--- src/rtl/seq_detector_param.sv ---
// Serial N-bit pattern detector with a run-time loadable pattern, selectable
// overlap and Mealy/Moore output timing, and a saturating hit counter.
module seq_detector_param #(
    parameter int             N           = 4,
    parameter logic [N-1:0]   DEFAULT_PAT = N'(4'b1011),
    parameter int             CNT_W       = 8
) (
    input  logic             clk,
    input  logic             reset,
    input  logic             x,
    input  logic             in_valid,
    input  logic [N-1:0]     pattern,
    input  logic             pat_load,
    input  logic             overlap,
    input  logic             moore,
    input  logic             cnt_clr,
    output logic             z,
    output logic [CNT_W-1:0] hit_count
);

    localparam int FW = $clog2(N + 1);

    logic [N-1:0]     pat_reg,  pat_next;
    logic [N-1:0]     hist_reg, hist_next;
    logic [FW-1:0]    fill_reg, fill_next;
    logic             z_q_reg,  z_q_next;
    logic [CNT_W-1:0] cnt_reg,  cnt_next;

    logic [N-1:0] window;
    logic         hist_full;
    logic         match;

    // Newest bit enters at the LSB, so the window lines up with a pattern
    // whose first-received bit is the MSB.
    assign window    = {hist_reg[N-2:0], x};
    assign hist_full = (fill_reg >= FW'(N - 1));
    assign match     = in_valid & ~pat_load & hist_full & (window == pat_reg);

    always_comb begin
        pat_next  = pat_reg;
        hist_next = hist_reg;
        fill_next = fill_reg;
        z_q_next  = match;
        cnt_next  = cnt_reg;

        if (pat_load) begin
            pat_next  = pattern;
            hist_next = '0;
            fill_next = '0;
            z_q_next  = 1'b0;
        end else if (in_valid) begin
            hist_next = window;
            // Non-overlapping: forget the matched bits so the next hit
            // needs a completely fresh window.
            if (match && !overlap) begin
                fill_next = '0;
            end else if (fill_reg != FW'(N)) begin
                fill_next = fill_reg + 1'b1;
            end
        end

        if (cnt_clr) begin
            cnt_next = '0;
        end else if (match && (cnt_reg != {CNT_W{1'b1}})) begin
            cnt_next = cnt_reg + 1'b1;
        end
    end

    always_ff @(posedge clk or posedge reset) begin
        if (reset) begin
            pat_reg  <= DEFAULT_PAT;
            hist_reg <= '0;
            fill_reg <= '0;
            z_q_reg  <= 1'b0;
            cnt_reg  <= '0;
        end else begin
            pat_reg  <= pat_next;
            hist_reg <= hist_next;
            fill_reg <= fill_next;
            z_q_reg  <= z_q_next;
            cnt_reg  <= cnt_next;
        end
    end

    assign z         = moore ? z_q_reg : match;
    assign hit_count = cnt_reg;

endmodule

--- config.mk ---
export PLATFORM = ihp-sg13g2
export DESIGN_NAME = seq_detector_param
export DESIGN_NICKNAME = d
export VERILOG_FILES = /design/src/rtl/seq_detector_param.sv
export SDC_FILE = /design/constraint.sdc
export NUM_CORES = 1
export LEC_CHECK = 0
export ABC_AREA = 1
export BUFFER_PORTS_ARGS = -buffer_cell sg13g2_buf_2
export CORE_AREA = 22 22 85 88
export DETAILED_ROUTE_END_ITERATION = 8
export DIE_AREA = 0 0 107 110
export HOLD_SLACK_MARGIN = 0.1
export PLACE_DENSITY = 0.71
export SYNTH_ARGS = -nofsm -noshare
export SYNTH_HDL_FRONTEND = slang
export SYNTH_SLANG_ARGS = --single-unit
--- constraint.sdc ---
create_clock -name clk -period 1.46 [get_ports clk]
set_clock_uncertainty 0.2 [all_clocks]
set_input_delay 0.073 -clock clk [delete_from_list [all_inputs] [get_ports clk]]
set_output_delay 0.073 -clock clk [all_outputs]
set_load 0.03 [all_outputs]
=== After elaboration in Yosys (flattened, before gate mapping) ===
Cells that the tools add are included.

* Flip-flop bits (word level): 19
* Bits of input ports: 12
* Output and inout port bits: 9
* Logic and storage cells: 32

* Add/subtract/negate cells: 2
* $lt $le $gt $ge: 1
* Equality and inequality tests: 3
* Muxes and demuxes: 10
* Bitwise operators: 4
* Reductions and logical operators: 7

{| class="wikitable"
|+ Operators with widths
! cell !! count
|-
| $mux 3 || 6
|-
| $mux 8 || 2
|-
| $add 8x1->8 const B || 1
|-
| $ne 8x8->1 const B || 1
|-
| $eq 4x4->1 || 1
|-
| $reduce_bool 2->1 || 2
|-
| $add 3x1->3 const B || 1
|-
| $and 1x1->1 || 3
|-
| $ge 3x2->1 const B || 1
|-
| $ne 3x3->1 const B || 1
|-
| $reduce_bool 3->1 || 1
|-
| $logic_and 1x1->1 || 2
|-
| $mux 1 || 2
|-
| $reduce_and 2->1 || 1
|-
| $logic_not 1->1 || 1
|-
| $not 1->1 || 1
|}

=== Logic depth before layout (Yosys ltp) ===
* Depth after elaboration: 8
* Mapped depth: 12
* Gate-level depth less buffers: 11

=== Least setup slack after synthesis ===
OpenSTA, ideal clock, no wires.

* Path kind: register to register
* Start point: reg cnt_reg[2], in the netlist hit_count[2]
* End point: reg cnt_reg[3], in the netlist hit_count[3]
* Setup time: 0.119 ns
* Data arrival time: 0.991 ns
* Required time: 1.141 ns
* Path slack: 0.150 ns
* Stages on the path, launching flop included: 11
* Path through: dfrbpq_1 -> nor2b_2 -> nand2_2 -> nor2b_2 -> nand2_2 -> nor2b_2 -> nand2_2 -> nand2_2 -> nand2_2 -> nand2_1 -> nand2_1

* Word-level cells in the longest chain between the ends: 3
* Elaborated cells on any way between the ends: 6
* Classes of those cells: add/sub (1); eq/ne (1); mux (2); reduce/logical (2)

{| class="wikitable"
|+ RTL lines
! item !! RTL line !! RTL
|-
| from (decl) || 27 || <nowiki>logic [CNT_W-1:0] cnt_reg, cnt_next;</nowiki>
|-
| from (signal assigned) || 81 || <nowiki>cnt_reg <= cnt_next;</nowiki>
|-
| $add 8x1->8 or $ne 8x8->1 (tied branches) || 65, 64 ||
|-
| $mux 8 or $logic_and 1x1->1 (tied branches) || 64 || <nowiki>end else if (match && (cnt_reg != {CNT_W{1'b1}})) begin</nowiki>
|-
| $mux 8 or $reduce_bool 2->1 (tied branches) || - ||
|}

Parallel ways exist; a longest one is shown, timed or not. The select of a mux whose other input is x is not followed.
A chain may end at the register's enable or synchronous reset.

=== Final worst setup path ===
* Start point: in in_valid
* End point: reg hist_reg[0]

* Word-level cells in the longest chain between the ends: 1

{| class="wikitable"
|+ RTL lines
! item !! RTL line !! RTL
|-
| from (decl) || 11 || <nowiki>input logic in_valid,</nowiki>
|-
| $reduce_bool 2->1 (no source line) || - ||
|-
| to (signal assigned) || 78 || <nowiki>hist_reg <= hist_next;</nowiki>
|-
| to (decl) || 24 || <nowiki>logic [N-1:0] hist_reg, hist_next;</nowiki>
|}

Every way passes these cells.

==> flow_metrics.py <==
metrics = {
    "routing": {
        "drt_iter0_markers": 31,
        "wl_mm": 3.33,
        "num_vias": 935,
        "drc_errors": 0,
        "ant_nets": 0,
        "wl_per_cell_um": 18.8,
        "avgViaCountPerCell": 5.28,
        "dr.pass1.iters": 4,
    },
    "grt": {
        "grt_max_degree": 9,
        "grt_pass1_vias": 934,
        "grt_usage_pct": 4.39,
        "antenna_found_initial": 0,
        "grt_pass1_wl_mm": 5.47,
        "grt_overflow_total": 0,
    },
    "finish": {
        "drive_gt1_share_pct": 23.7,
        "post-route-util_pct": 60.1,
        "largest_reg_flops": 8,
        "nets": 190,
        "antenna_cells": 0,
        "syn2layout_area_growth_pct": 30.3,
    },
    "pwr": {
        "p_leak_nw": 115,
        "finalPower_mw": 1.04,
        "power_per_cell_area_mw_per_mm2": 427,
        "ir_drop_mv": 3.58,
    },
    "clocking": {
        "clk_pin_slew_ns": 0.06,
        "numCtsBuffers": 5,
        "clock_latency_ns": 0.19,
        "root_buffer": "buf_2",
        "tritoncts": "built",
        "clock_path_buffers": 2,
        "cts.sinks": 19,
        "htree_levels": 2,
    },
    "logic_synthesis": {
        "syn_inst": 128,
        "ys_types": 16,
        "ys_warn_count": 1,
        "syn_area_mm2": 0.00186,
        "ys_seq_area_share_pct": 50.0,
        "synth_top_area_share_pct": 50.0,
        "synth_nets": 140,
        "synthTopCellsByArea": "dfrbpq_1, nand2_1, nand3_1",
        "synth_area_per_cell_um2": 14.6,
        "yosysTopAreaCell": "dfrbpq_1",
        "ys_seq_elements": 19,
    },
    "timing": {
        "finalSetupViolCount": 0,
        "drv_fanout": 0,
        "tns_ns": 0,
        "period_minus_slack_ns": 1.43,
        "max-slew-margin-rel_pct": 91.9,
        "finalCritPeriodShare_pct": 98.0,
        "fin_ws_ns": 0.0299,
        "slew_viol_final": 0,
        "hold_violations": 0,
        "whs_ns": 0.119,
        "worstMarginPinSlew_ns": 0.203,
        "max_freq_ghz": 0.699,
    },
    "floorplanning": {
        "design.core.area_mm2": 0.00404,
        "rows": 17,
        "die_h_um": 110,
        "start_util_pct": 46.1,
        "die_w_um": 107,
        "die_area_mm2": 0.0118,
        "tap-cell-count": 0,
        "ioPinCount": 21,
    },
    "setup_path": {
        "timing.rr.start": "hit_count[0]",
        "path_buf_inv": 4,
        "ff2ff_path_depth": 11,
        "worst_path_most_repeated_cell": "dlygate4sd3_1",
        "start_kind": "primary input",
        "cp_cell_sequence": "dlygate4sd3_1 > buf_2 > nor2_1 > inv_1 > dlygate4sd3_1 > o21ai_1",
        "crit_arrival_ns": 1.29,
        "crit_slowest_cell": "dlygate4sd3_1",
        "cp_top_family": "buffers and inverters",
        "cp-end-kind": "register",
        "max_stage_delay_ns": 0.42,
        "cp.required_ns": 1.32,
        "crit_cells": 6,
        "path_class": "primary input to register",
        "startpoint": "in_valid",
        "crit_fanout": 5,
    },
    "hold_path": {
        "whs_path_depth": 2,
        "min-delay-start": "hit_count[1]",
        "hold_path_class": "register to register",
    },
    "placed_design": {
        "place_congestion": 0.491,
        "dpl.hpwl_mm": 2.47,
        "dp_slack_ns": 0.143,
        "io_buffer_count": 20,
    },
    "job": {
        "drv_cap": 0,
    },
    "outcome": {
        "outcome": "completed",
    },
}
==> final cells by class <==
cell class / count / area, µm²
sequential: 19 / 931
multi-input combinational: 94 / 824
fill: 223 / 1610
clock buffer: 5 / 45.4
clock inverter: 1 / 5.44
inverter: 14 / 85.3
timing repair buffer: 44 / 537
==> stage by stage <==
stage / std cells / cell area, µm²
after global placement: 150 / 2040
after floorplan: 128 / 1860
after detailed placement: 150 / 2040
final: 177 / 2430
after global routing: 177 / 2430
after CTS: 173 / 2370
==> layout by cell type, fill, tap and decap left out <==
cell type      count
a21oi_1            7
buf_1              4
buf_2             25
dfrbpq_1          19
dlygate4sd3_1     20
inv_1             12
inv_2              2
inv_4              1
nand2_1           29
nand2_2            9
nand3_1           13
nor2_1            16
nor2_2             2
nor2b_2            3
nor3_1             6
o21ai_1            5
xnor2_1            3
xor2_1             1
==> path summary, 6_finish.rpt <==
kind | endpoint | slack (ns)
min | hit_count[1] | 0.12
max | hist_reg[0] | 0.03
min in group asynchronous | hit_count[5] | 0.38
max in group asynchronous | hist_reg[1] | 0.40
min reg2reg | hit_count[1] | 0.12
max reg2reg | hit_count[4] | 0.14
==> cell families after synthesis <==
group / after synthesis / synth area share [%]
simple gates: 78 / 35.2
buf+inv: 15 / 5.84
flops: 19 / 50.0
compound gates: 12 / 5.84
xor+xnor: 4 / 3.12
==> timing repair <==
action                                  in CTS  in global routing
hold endpoints to repair                    24                  7
hold buffers                                17                  5
endpoints found under the setup margin       0                  7
gates resized for setup                      0                  0
setup buffers                                0                  1
==> synthesized netlist by cell type <==
cell and number:
nor2_1 16, nor3_1 6, nand2_2 9, nor2b_2 3
inv_4 1, inv_2 2, nand2_1 29, nor2_2 2
buf_8 1, a21oi_1 7, inv_1 11, dfrbpq_1 19
xnor2_1 3, nand3_1 13, o21ai_1 5, xor2_1 1
==> power by group <==
group	switching, mW	internal [mW]
sequential	0.0139	0.728
combinational	0.0497	0.0606
clock	0.113	0.0702
total	0.177	0.859
==> per-layer routing <==
metal   up-vias  GRT usage [%]  wire (µm)
Metal5        -              0         16
Metal1      518              -          -
Metal4        2              0         29
Metal3       16           6.97       1380
Metal2      399           11.0       1910
==> tightest hold or removal path, stage by stage (launching register included) <==
cell	delay (ns)
dfrbpq_1	0.20
a21oi_1	0.05
nor2_1	0.04
Note: power is estimated with default switching activity, not from simulation.
